### src/rtl/cell_draw_sched.sv
// cell_draw_sched: owns the 18x18 digit-sprite drawer and walks it over the
// 9x9 Sudoku grid. It takes single-cell and full-board redraw requests from
// game logic and reads each cell's digit from the synchronous board RAM. It
// enables the drawer and maps the drawer's local x/y onto screen coordinates.
module cell_draw_sched #(
  parameter int unsigned GRID_X0    = 70,  // screen x of cell (0,0)
  parameter int unsigned GRID_Y0    = 30,  // screen y of cell (0,0)
  parameter int unsigned CELL_PITCH = 20   // 18-pixel sprite + 2-pixel gridline
) (
  input  logic       clk,
  input  logic       resetn,
  input  logic       full_req,
  input  logic       cell_req,
  input  logic [3:0] cell_row,
  input  logic [3:0] cell_col,
  output logic [6:0] board_addr,
  input  logic [3:0] board_data,
  output logic [3:0] digit_sel,
  output logic       drw_enable,
  input  logic [4:0] drw_x,
  input  logic [4:0] drw_y,
  input  logic       drw_done,
  output logic [8:0] vga_x,
  output logic [7:0] vga_y,
  output logic       plot,
  output logic       busy,
  output logic       frame_done
);

  typedef enum logic [2:0] {
    IDLE, FETCH, WAIT_RD, DRAW, RELEASE, NEXT, DONE
  } state_t;

  state_t     state;
  logic       mode_full;   // 1: sweeping all 81 cells, 0: single cell
  logic [3:0] row;
  logic [3:0] col;
  logic [6:0] idx;         // linear cell index, always equal to row*9+col
  logic       pend_full;
  logic       pend_cell;
  logic [3:0] pend_row;
  logic [3:0] pend_col;
  logic       req_ok;

  // Out-of-range cell requests never reach the FSM or the pending slot.
  assign req_ok = cell_req && (cell_row <= 4'd8) && (cell_col <= 4'd8);

  // The index register drives the RAM address directly. It is loaded as the
  // FSM enters FETCH, so the RAM captures it at the end of FETCH and its data
  // is ready during WAIT_RD.
  assign board_addr = idx;

  // row*9+col as shift-and-add. This is used only when a single-cell job starts.
  function automatic logic [6:0] cell_idx(input logic [3:0] r, input logic [3:0] c);
    return {r, 3'b000} + 7'(r) + 7'(c);
  endfunction

  // Job sequencer, request queueing and registered pixel pipeline.
  // NOTE: every register here uses <= so all reads see pre-edge values.
  always_ff @(posedge clk or negedge resetn) begin
    if (!resetn) begin
      state      <= IDLE;
      mode_full  <= 1'b0;
      row        <= '0;
      col        <= '0;
      idx        <= '0;
      pend_full  <= 1'b0;
      pend_cell  <= 1'b0;
      pend_row   <= '0;
      pend_col   <= '0;
      digit_sel  <= '0;
      drw_enable <= 1'b0;
      vga_x      <= '0;
      vga_y      <= '0;
      plot       <= 1'b0;
      busy       <= 1'b0;
      frame_done <= 1'b0;
    end else begin
      frame_done <= 1'b0;

      // Pixel pipeline: one cycle behind the drawer's counters.
      if (drw_enable) begin
        vga_x <= 9'(GRID_X0) + 9'(col) * 9'(CELL_PITCH) + 9'(drw_x);
        vga_y <= 8'(GRID_Y0) + 8'(row) * 8'(CELL_PITCH) + 8'(drw_y);
      end
      plot <= drw_enable & ~drw_done;

      // A full request supersedes any queued cell. Once a full redraw is
      // queued, later cell requests are dropped.
      if (state != IDLE) begin
        if (full_req) begin
          pend_full <= 1'b1;
          pend_cell <= 1'b0;
        end else if (req_ok && !pend_full) begin
          pend_cell <= 1'b1;
          pend_row  <= cell_row;
          pend_col  <= cell_col;
        end
      end

      case (state)
        IDLE: begin
          if (full_req || pend_full) begin
            mode_full <= 1'b1;
            row       <= '0;
            col       <= '0;
            idx       <= '0;
            pend_full <= 1'b0;
            pend_cell <= 1'b0;
            busy      <= 1'b1;
            state     <= FETCH;
          end else if (req_ok) begin
            mode_full <= 1'b0;
            row       <= cell_row;
            col       <= cell_col;
            idx       <= cell_idx(cell_row, cell_col);
            pend_cell <= 1'b0;
            busy      <= 1'b1;
            state     <= FETCH;
          end else if (pend_cell) begin
            mode_full <= 1'b0;
            row       <= pend_row;
            col       <= pend_col;
            idx       <= cell_idx(pend_row, pend_col);
            pend_cell <= 1'b0;
            busy      <= 1'b1;
            state     <= FETCH;
          end
        end
        FETCH: state <= WAIT_RD;
        WAIT_RD: begin
          digit_sel  <= (board_data > 4'd9) ? 4'd0 : board_data;
          drw_enable <= 1'b1;
          state      <= DRAW;
        end
        DRAW: begin
          if (drw_done) begin
            drw_enable <= 1'b0;
            state      <= RELEASE;
          end
        end
        RELEASE: begin
          // drw_enable stays low here for exactly one cycle so the drawer re-inits.
          if (mode_full) begin
            state <= NEXT;
          end else begin
            frame_done <= 1'b1;
            state      <= DONE;
          end
        end
        NEXT: begin
          if (row == 4'd8 && col == 4'd8) begin
            frame_done <= 1'b1;
            state      <= DONE;
          end else begin
            if (col == 4'd8) begin
              col <= '0;
              row <= row + 4'd1;
            end else begin
              col <= col + 4'd1;
            end
            idx   <= idx + 7'd1;
            state <= FETCH;
          end
        end
        DONE: begin
          busy  <= 1'b0;
          state <= IDLE;
        end
        default: state <= IDLE;
      endcase
    end
  end

endmodule

### config.mk
export PLATFORM = ihp-sg13g2
export DESIGN_NAME = cell_draw_sched
export DESIGN_NICKNAME = d
export VERILOG_FILES = /design/src/rtl/cell_draw_sched.sv
export SDC_FILE = /design/constraint.sdc
export NUM_CORES = 1
export LEC_CHECK = 0
export BUFFER_PORTS_ARGS = -buffer_cell sg13g2_buf_1
export CORE_MARGIN = 24
export CORE_UTILIZATION = 45
export DETAILED_ROUTE_END_ITERATION = 16
export PLACE_DENSITY = 0.71
export SLEW_MARGIN = 20
export SYNTH_ARGS = -nofsm -noshare
export SYNTH_HDL_FRONTEND = slang
export SYNTH_SLANG_ARGS = --single-unit
### constraint.sdc
create_clock -name clk -period 2.05 [get_ports clk]
set_input_delay 0.3075 -clock clk [delete_from_list [all_inputs] [get_ports clk]]
set_output_delay 0.3075 -clock clk [all_outputs]
set_load 0.05 [all_outputs]
[Yosys cells after proc, flatten, opt, wreduce, memory -nomap -nowiden]
Cells that the tools add are included.
Word-level totals
  word-level logic and storage cells: 114
  register bits after elaboration: 54
  input port bits: 27
Operators by class
  reduce and logical (&&, ||, !) cells: 19
  bitwise gates (word level): 3
  $lt $le $gt $ge: 3
  multipliers: 2
  equality and inequality tests: 12
  add/sub/neg operators: 11
  muxes and demuxes: 48
Operators with widths (count)
  2-to-1 mux 4 bit: 11
  adder 7 x 4 -> 7 bit: 4
  2-to-1 mux 7 bit: 4
  2-to-1 mux 1 bit: 20
  one-hot mux 3 bit (6 select lines): 1
  one-hot mux 4 bit (2 select lines): 2
  2-to-1 mux 3 bit: 5
  one-hot mux 7 bit (2 select lines): 1
  adder 7 x 9 -> 9 bit, first input constant: 1
  adder 9 x 5 -> 9 bit: 1
  equality test 3 bit, second input constant: 3
  adder 4 x 1 -> 4 bit, second input constant: 2
  adder 5 x 8 -> 8 bit, first input constant: 1
  adder 8 x 5 -> 8 bit: 1
  equality test 4 bit, second input constant: 2
  less-or-equal comparator 4 bit, second input constant: 2
  AND reduction 2 bit: 4
  adder 7 x 1 -> 7 bit, second input constant: 1
  multiplier 4 x 3 -> 7 bit, second input constant: 1
  equality test 3 x 2 -> 1 bit, second input constant: 2
  multiplier 4 x 3 -> 6 bit, second input constant: 1
  != test 2 bit, second input constant: 3
  one-hot mux 1 bit (2 select lines): 3
  AND reduction 3 bit: 2
  13 further kinds: 20

[Logic depth before layout (Yosys ltp)]
Gate-level depths: netlist of the first run.
  depth after elaboration: 11
  mapped depth: 11

[Least setup slack after synthesis of the first run]
Ideal clock, no wire load.
  path kind: input port to flip-flop
  start point: input port cell_col[1]
  end point: register row[0]
  library setup time: 0.126 ns
  arrival: 1.417 ns
  buffers on the path: 4
  stages: 11
  setup slack: 0.507 ns
  cell sequence: buf_8 -> or3_1 -> a221oi_1 -> buf_2 -> o21ai_1 -> and2_1 -> buf_4 -> a21o_1 -> buf_4 -> nor3_1 -> a21oi_1
Between the ends
  word-level cells in the longest chain between the ends: 5
  elaborated cells on any way between the ends: 7
  classes of those cells: order compare (1); eq/ne (1); mux (3); reduce/logical (2)
RTL lines
  start: declaration: line 15  | input logic [3:0] cell_col,
  less-or-equal comparator 4 bit (*): line 46  | assign req_ok = cell_req && (cell_row <= 4'd8) && (cell_col <= 4'd8);
  logical AND 1 bit (*): line 46
  2-to-1 mux 4 bit: line 112  | end else if (req_ok) begin
  2-to-1 mux 4 bit: line 103  | if (full_req || pend_full) begin
  one-hot mux 4 bit (2 select lines): line 101  | case (state)
  end signal: assignment: line 114  | row <= cell_row;
  end signal: assignment: line 122  | row <= pend_row;
  end signal: assignment: line 158  | row <= row + 4'd1;
  end: declaration: line 36  | logic [3:0] row;
Mark *: on every way between the ends. The rest lies on a longest branch, timed or not.
A chain may end at the register's enable or synchronous reset.

[Final worst setup path of the first run]
  start point: register col[3]
  end point: register idx[6], in the netlist board_addr[6]
Between the ends
  word-level cells in the longest chain between the ends: 4
RTL lines
  start: declaration: line 37  | logic [3:0] col;
  start signal: assignment: line 115  | col <= cell_col;
  start signal: assignment: line 123  | col <= pend_col;
  start signal: assignment: line 160  | col <= col + 4'd1;
  equality test 4 bit: line 152  | if (row == 4'd8 && col == 4'd8) begin
  logical AND 1 bit: line 152
  != test 2 bit (no line)
  AND reduction 3 bit (no line)
  end signal: assignment: line 116  | idx <= cell_idx(cell_row, cell_col);
  end signal: assignment: line 124  | idx <= cell_idx(pend_row, pend_col);
  end signal: assignment: line 162  | idx <= idx + 7'd1;
  end: declaration: line 38  | logic [6:0] idx;
Every way passes these cells.

==> metrics, run 1 <==
post-synthesis area per instance=approximately 14 sq um; Initial Utilization=between 40% and 50%; Leak Pwr=504 nW; first-pass GRT wire length=23100 um; Max Clock Skew=0.00337 ns; proportion of layout cells with a drive suffix above 1=1.72%; Syn-to-layout area delta=6.46%; RSZ-0062 raised after global routing=no; Worst Max-Slew Pin Slew=0.359 ns; placed insts=~570; nets@finish=610; post-route setup TNS=0 ns; Hold-fix buffers, CTS=0; wire length per cell=~25 um; io pins=between 50 and 60; input/output buffers=a little under 60; worst-skew pair later-pin latency=0.23 ns; FF+latch area=2650 sq um; MaxCap Viol Count=0; switching share of power=roughly two fifths; Worst setup SP type=flip-flop; Clock Path Buffers=2; CP max FO=8; Seq cells post-synth=54; Post-DRT Antenna Nets=0; initial antenna violation count=0; Via density=6.52; Primary FF master, synth=dfrbpq_1; most common library cells after synthesis=64 x o21ai_1, 58 x nor2_1, 54 x dfrbpq_1; Post-CTS Resized=0; clock group share of total power=approximately 8.0%; CTS sink count=54; DP Wirelength=11700 um; layout filler cell count=929; Die ar.=30400 sq um; Reg clk slew, reported paths=0.05 ns; post-synth top area cell=dfrbpq_1; Comb pwr share=46.5%; most numerous cell in the Yosys netlist=o21ai_1; Final Critical Period=1.55 ns; endpoint class of the critical path=flip-flop; Num CTS Buffers=9; Hold Path Class=in2reg; Final Hold Fails=0; max-fanout violation count=0; Setup Crit Path Kind=reg2reg; first drt pass iteration count=4; Initial DRC Count=301; maximum VDD drop=0.0103 V; P_sw=1.93 mW; register area share after synthesis=36.8%; Die W=between 150 and 200 um; Syn Std Cell Area=7190 sq um; Unique masters post-synth=29; Placer Congestion=about 0.53; gr ovfl total=0; Root Buffer Master=buf_4; vias in the first global route=3723; Final setup viols=0; Post-Route WL=14500 um; Tapcells=0; worst hold slack=about 0.23 ns; largest net degree at the start of global routing=9; fin crit share=75.8%; # rows=32; multi-input logic area=around 4000 sq um; status=finished, final reports clean; Die Y=about 170 um; sequential power share=between 40% and 50%; Final Cell Area=approximately 7700 sq um; count of final max-slew check failures=0; Pwr per Cell Area=651 nW/um^2; TritonCTS clock tree=done; Non-Filler Instances=583; Rel. slew slack=85.7%; Worst EP arrival=1.67 ns; Synth top area share=36.8%; net count after synthesis=547; final core area utilization=approximately half; FMAX=about 640 MHz; Post-CTS Setup Bufs=0; P_int=between 3 and 4 mW; largest cells by area after synthesis=dfrbpq_1 37%, o21ai_1 8.1%, nor2_1 5.9%, xnor2_1 5.9%, mux2_1 5.6%; DRC=0; required time worst endpoint=2.17 ns; Inserted Diodes=0; YS warnings=1; Mapped Cells=520; H-tree Lvls=3; routed vias=around 3800; Placement Cell Area=7510 sq um; Total GRT Usage=6.37%; core area=15300 sq um
[state kept, by name, summed over array words and instances, names as in the netlist]
signal / flops
state: 3
pend_cell: 1
col: 4
frame_done: 1
plot: 1
mode_full: 1
pend_col: 4
digit_sel: 4
pend_row: 4
vga_x: 9
drw_enable: 1
pend_full: 1
vga_y: 8
board_addr: 7
busy: 1
row: 4
[cell type report]
type | instances | share of cell area (%)
clock buffers | 9 | 1.71
clock inverters | 2 | 0.142
inverters | 25 | 1.78
multi-input cells | 392 | 52.2
flip-flops and latches | 54 | 34.6
repair buffers | 101 | 9.58
[critical path: stages, from the launching register on]
cell,delay (ns)
dfrbpq_1,0.28
nor2b_1,0.18
nand4_1,0.25
nand2_1,0.17
and2_1,0.15
buf_1,0.16
o21ai_1,0.10
o21ai_1,0.05
a21o_1,0.09
[metal layers]
layer / wire length [um] / up-vias / global-route usage, %
Metal3: 6320 / 108 / 9.87
Metal2: 7680 / 1741 / 16.3
Metal1: - / 1955 / -
Metal4: 479 / 0 / 0.0724
Metal5: 0 / - / 0
[power by group through the flow]
stage	sequential (mW)	clock, mW	combinational (mW)
final	2.27	0.398	2.31
after global routing	2.31	0.453	2.56
after CTS	2.27	0.412	2.32
after detailed placement	2.29	0	2.31
after global placement	2.28	0	2.26
after floorplan	2.57	0	1.53
[stage by stage]
stage	power [mW]	setup slack [ns]
after floorplan	4.10	0.507
after global placement	4.54	0.359
after detailed placement	4.60	0.317
after CTS	5.00	0.477
after global routing	5.32	0.323
final	4.98	0.496
[cell usage in the layout, fill, tap and decap left out]
master and instances:
mux2_1 22, or3_1 3, nand4_1 8, and2_1 13, nor2_1 58, o21ai_1 64
a22oi_1 14, nor3_1 13, xnor2_1 29, and3_1 5, a221oi_1 13, a21o_1 15
or2_1 10, or4_1 1, and4_1 1, nor2b_1 12, nor3_2 1, a21oi_1 37
xor2_1 6, dfrbpq_1 54, buf_4 9, nand3_1 18, nand2_1 36, inv_1 27
buf_1 101, nor4_1 4, nand2b_1 9
[final timing paths]
kind / startpoint / end / slack [ns] / cells after the start
worst max-delay path: col[3] / board_addr[6] / 0.50 / 8
max in group asynchronous: resetn / pend_row[1] / 1.11 / 3
worst min-delay path: board_data[0] / digit_sel[0] / 0.23 / 3
min in group asynchronous: resetn / vga_y[4] / 0.37 / 1
worst max register to register: col[3] / board_addr[6] / 0.50 / 8
worst min register to register: pend_row[1] / pend_row[1] / 0.29 / 2
[kinds of logic after synthesis]
family	Yosys count	share of synthesized area, %
AO/OA/AOI/OAI	143	20.1
multiplexers	22	5.55
AND/OR/NAND/NOR	192	22.8
buffers and inverters	74	7.60
XOR/XNOR	35	7.07
flip-flops	54	36.8
(Power assumes the default switching activity.)
==> run 2, diff against run 1 <==
==> constraint.sdc (replaced) <==
create_clock -name clk -period 1.44 [get_ports clk]
set_input_delay 0.216 -clock clk [delete_from_list [all_inputs] [get_ports clk]]
set_output_delay 0.216 -clock clk [all_outputs]
set_load 0.05 [all_outputs]
==> metrics, run 2 (synthesis gave the netlist of run 1 again) <==
most flop-heavy register=vga_x; wire length per cell=23.5 um; worst-skew pair later-pin latency=0.23 ns; Design Power=7.17 mW; Initial DRC Count=263; vias in the first global route=around 3800; most common cell after layout, fill and taps aside=buf_1; CTS sink count=54; max-fanout violation count=0; H-tree Lvls=3; count of final max-slew check failures=0; Die Y=174 um; Tapcells=0; Post-Route WL=14500 um; reg2reg setup slack=~0.15 ns; PnR worst setup slack=0.152 ns; input/output buffers=58; # rows=32; Via density=6.35; Reg clk slew, reported paths=0.05 ns; gr ovfl total=0; Root Buffer Master=buf_4; maximum VDD drop=0.0143 V; Setup Crit Path Kind=reg2reg; number of flip-flops in the largest register=9; initial antenna violation count=0; worst hold slack=around 0.14 ns; nets@finish=roughly 640; DP Wirelength=11800 um; Worst EP arrival=about 1.4 ns; pre-CTS setup slack=-0.0342 ns; Leak Pwr=490 nW; FMAX=between 700 and 800 MHz; FF+latch area=2650 sq um; CP max FO=8; fin crit share=89.5%; core area=~15000 sq um; Final Hold Fails=0; Inserted Diodes=0; Rel. slew slack=90.3%; TritonCTS clock tree=done; Max Clock Skew=~0.0044 ns; CP most frequent cell=o21ai_1; proportion of layout cells with a drive suffix above 1=4.38%; io pins=a little under 60; Final Cell Area=7940 sq um; endpoint class of the critical path=flip-flop; Total GRT Usage=between 6 and 7%; Worst Max-Slew Pin Slew=0.244 ns; Die W=174 um; status=finished, final reports clean; Final setup viols=0; Hold Path Class=in2reg; Post-DRT Antenna Nets=0; most frequent cells in the layout=119 x buf_1, 64 x o21ai_1, 58 x nor2_1, 53 x dfrbpq_1, 37 x a21oi_1; largest net degree at the start of global routing=9; Die ar.=approximately 30000 sq um; Clock Path Buffers=2; Worst setup SP type=flip-flop; required time worst endpoint=1.56 ns; Final Critical Period=1.29 ns; crit path cell chain=inv_1 -> a21o_1 -> o21ai_1 -> o21ai_1 -> buf_2 -> buf_1 -> o21ai_1 -> nand2b_1 -> mux2_1; layout filler cell count=904; Placement Cell Area=between 7000 and 8000 sq um; Placer Congestion=0.531; first drt pass iteration count=5; Syn-to-layout area delta=10.5%; first-pass GRT wire length=23500 um; Pwr per Cell Area=902 nW/um^2; CP max stage cell=dfrbpq_1; Num CTS Buffers=9; Max stage delay on crit path=~0.29 ns; multi-input logic area=4000 sq um; routed vias=3911; MaxCap Viol Count=0; DRC=0; Initial Utilization=47.1%
==> run 2: stage by stage <==
stage / util (%) / cells / setup TNS [ns]
final: 52.0 / 616 / 0
after floorplan: - / 520 / 0
after detailed placement: 51.0 / 603 / -0.0470
after CTS: 51.9 / 614 / 0
after global placement: 51.0 / 603 / 0
after global routing: 52.0 / 616 / -0.00182
==> run 2: worst paths after layout <==
path	start	end	depth (start not counted)
min in group asynchronous	resetn	vga_y[7]	1
max in group asynchronous	resetn	pend_row[1]	3
hold / removal	board_data[0]	digit_sel[0]	3
setup / recovery	row[1]	vga_y[7]	9
setup reg to reg	row[1]	vga_y[7]	9
hold reg to reg	vga_x[6]	vga_x[6]	2
==> run 2: routing by layer <==
metal | track usage, % | wire length, um | vias to the layer above | part of all wire, %
Metal1 | - | - | 2024 | -
Metal2 | 16.5 | 7550 | 1758 | 52
Metal3 | 9.85 | 6310 | 129 | 44
Metal4 | 0 | 612 | 0 | 4.2
Metal5 | 0 | 0 | - | 0
==> run 2: worst max-delay path, delay by kind of cell, from the launching register on <==
family / cells / cell delay [ns]
AOI/OAI and AO/OA: 4 / 0.38
buffers and inverters: 3 / 0.31
and+or+nand+nor: 1 / 0.07
muxes: 1 / 0.12
DFF: 1 / 0.29
==> run 2: timing repair <==
item / in CTS / in global routing
hold buffers: 0 / 0
endpoints found under the setup margin: 0 / 3
resized for setup: 0 / 1
setup buffers: 0 / 2
==> run 2: report_power, final <==
group	internal, mW	switching [mW]
logic	1.30	2.06
clock network	0.235	0.320
registers	2.90	0.352
total	4.44	2.73
==> run 2: layout make-up <==
class / instances / share of cell area [%]
sequential: 54 / 33.3
clock buffer: 9 / 1.64
clock inverter: 2 / 0.137
inverter: 25 / 1.71
timing repair buffer: 134 / 12.8
multi-input combinational: 392 / 50.4
==> run 3, diff against run 2 <==
--- a/config.mk
+++ b/config.mk
@@ -9,7 +9,7 @@
 export CORE_MARGIN = 24
 export CORE_UTILIZATION = 45
 export DETAILED_ROUTE_END_ITERATION = 16
-export PLACE_DENSITY = 0.71
+export PLACE_DENSITY = 0.74
 export SLEW_MARGIN = 20
 export SYNTH_ARGS = -nofsm -noshare
 export SYNTH_HDL_FRONTEND = slang
==> constraint.sdc (replaced) <==
create_clock -name clk -period 1 [get_ports clk]
set_input_delay 0.15 -clock clk [delete_from_list [all_inputs] [get_ports clk]]
set_output_delay 0.15 -clock clk [all_outputs]
set_load 0.05 [all_outputs]
==> metrics, run 3 (synthesis gave the netlist of run 1 again) <==
PnR worst setup slack=-0.250 ns; Clock Path Buffers=2; input/output buffers=58; Final setup viols=25; fin crit share=125%; gr ovfl total=0; Post-Route WL=17500 um; crit path buf inv count=1; first-pass GRT wire length=27100 um; largest net degree at the start of global routing=9; Root Buffer Master=buf_4; # rows=32; vias in the first global route=4367; nets@finish=785; maximum VDD drop=0.0267 V; Leak Pwr=between 400 and 500 nW; Via density=5.92; routed vias=4520; core area=about 15000 sq um; wire length per cell=23.0 um; DRC=0; Num CTS Buffers=9; Die W=174 um; FF+latch area=roughly 2700 sq um; pre-CTS setup slack=-0.402 ns; Worst Max-Slew Pin Slew=0.250 ns; failing checks=negative setup slack; Setup Crit Path Kind=reg2reg; Final Critical Period=between 1 and 1.5 ns; Initial DRC Count=398; RSZ-0062 raised after global routing=yes; Total GRT Usage=7.41%; Hold Path Class=in2reg; final core area utilization=between 60% and 70%; H-tree Lvls=3; CTS sink count=54; Design Power=12.1 mW; FMAX=800 MHz; Max stage delay on crit path=0.21 ns; endpoint class of the critical path=flip-flop; count of final max-slew check failures=0; Syn-to-layout area delta=33.5%; status=finished, violations left; Worst EP arrival=about 1.4 ns; Post-DRT Antenna Nets=0; CP max FO=3; most frequent cells in the layout=221 x buf_1, 64 x o21ai_1, 45 x nor2_1, 40 x dfrbpq_1, 39 x buf_2; initial antenna violation count=0; proportion of layout cells with a drive suffix above 1=16.1%; TritonCTS clock tree=done; layout filler cell count=777; io pins=59; most flop-heavy register=vga_x; Reg clk slew, reported paths=0.06 ns; MaxCap Viol Count=0; Pwr per Cell Area=1270 nW/um^2; DP Wirelength=approximately 13000 um; required time worst endpoint=1.12 ns; first drt pass iteration count=5; Die Y=174 um; Die ar.=30400 sq um; Inserted Diodes=0; Hold-fix buffers, CTS=0; crit path cell chain=xor2_1 -> buf_2 -> a21oi_2 -> nor4_2 -> nor2_2 -> a21o_1 -> a221oi_1 -> a21oi_1; Largest delay share family, worst path=compound AO/OA/AOI/OAI gates; most common cell after layout, fill and taps aside=buf_1; CP max stage cell=dfrbpq_2; Initial Utilization=47.1%; number of flip-flops in the largest register=9; worst-skew pair later-pin latency=0.24 ns; Rel. slew slack=90.0%; max-fanout violation count=0; Max Clock Skew=0.0145 ns; Placer Congestion=between 0.5 and 0.6; multi-input logic area=roughly 4200 sq um; Final Hold Fails=0; Worst setup SP type=flip-flop; Tapcells=0
[run 3: metal layers]
layer   track usage (%)  up-vias  routed length, um
Metal5                0        -                  0
Metal3             10.5      186               6900
Metal2             19.9     2022               9520
Metal4            0.290        0               1100
Metal1                -     2312                  -
[run 3: final timing paths]
check,startpoint,endpoint,slack (ns),cells after the start
setup / recovery,col[2],vga_x[7],-0.25,8
hold / removal,board_data[0],digit_sel[0],0.07,3
setup reg to reg,col[2],vga_x[7],-0.25,8
hold reg to reg,vga_y[2],vga_y[2],0.30,2
max in group asynchronous,resetn,pend_col[2],0.54,3
min in group asynchronous,resetn,frame_done,0.23,2
[run 3: worst register-to-register path, stage delays in order, from the launching register on]
cell and delay [ns]:
dfrbpq_2 0.21, xor2_1 0.14, buf_2 0.11, a21oi_2 0.07, nor4_2 0.14, nor2_2 0.06
a21o_1 0.11, a221oi_1 0.19, a21oi_1 0.12
[run 3: cell type report]
| class | instances | share of cell area, % |
|---|---|---|
| multi-input cells | 392 | 43.3 |
| repair buffers | 276 | 25.5 |
| inverters | 25 | 1.59 |
| flip-flops and latches | 54 | 27.8 |
| clock inverters | 2 | 0.113 |
| clock buffers | 14 | 1.74 |
[run 3: stage by stage]
step	instances	hold slack [ns]	setup TNS, ns	cell area [sq um]
global placement	712	0.278	-9.16	8720
global route	763	0.0462	-5.33	9590
floorplan	520	0.206	-5.13	7370
finish	763	0.0711	-3.44	9590
CTS	750	0.0543	-2.30	9340
detailed placement	712	0.284	-10.62	8720
[run 3: where the power goes]
part / internal, mW / total, mW / switching, mW
logic: 2.96 / 6.65 / 3.68
registers: 4.22 / 4.59 / 0.373
clock network: 0.395 / 0.898 / 0.503
[run 3: repair_timing]
action / 4_1_cts / 5_1_grt
endpoints found under the setup margin: 39 / 41
endpoints found under the hold margin: 0 / 0
pin swaps: 45 / 34
setup buffers: 25 / 14
gates resized for setup: 66 / 29
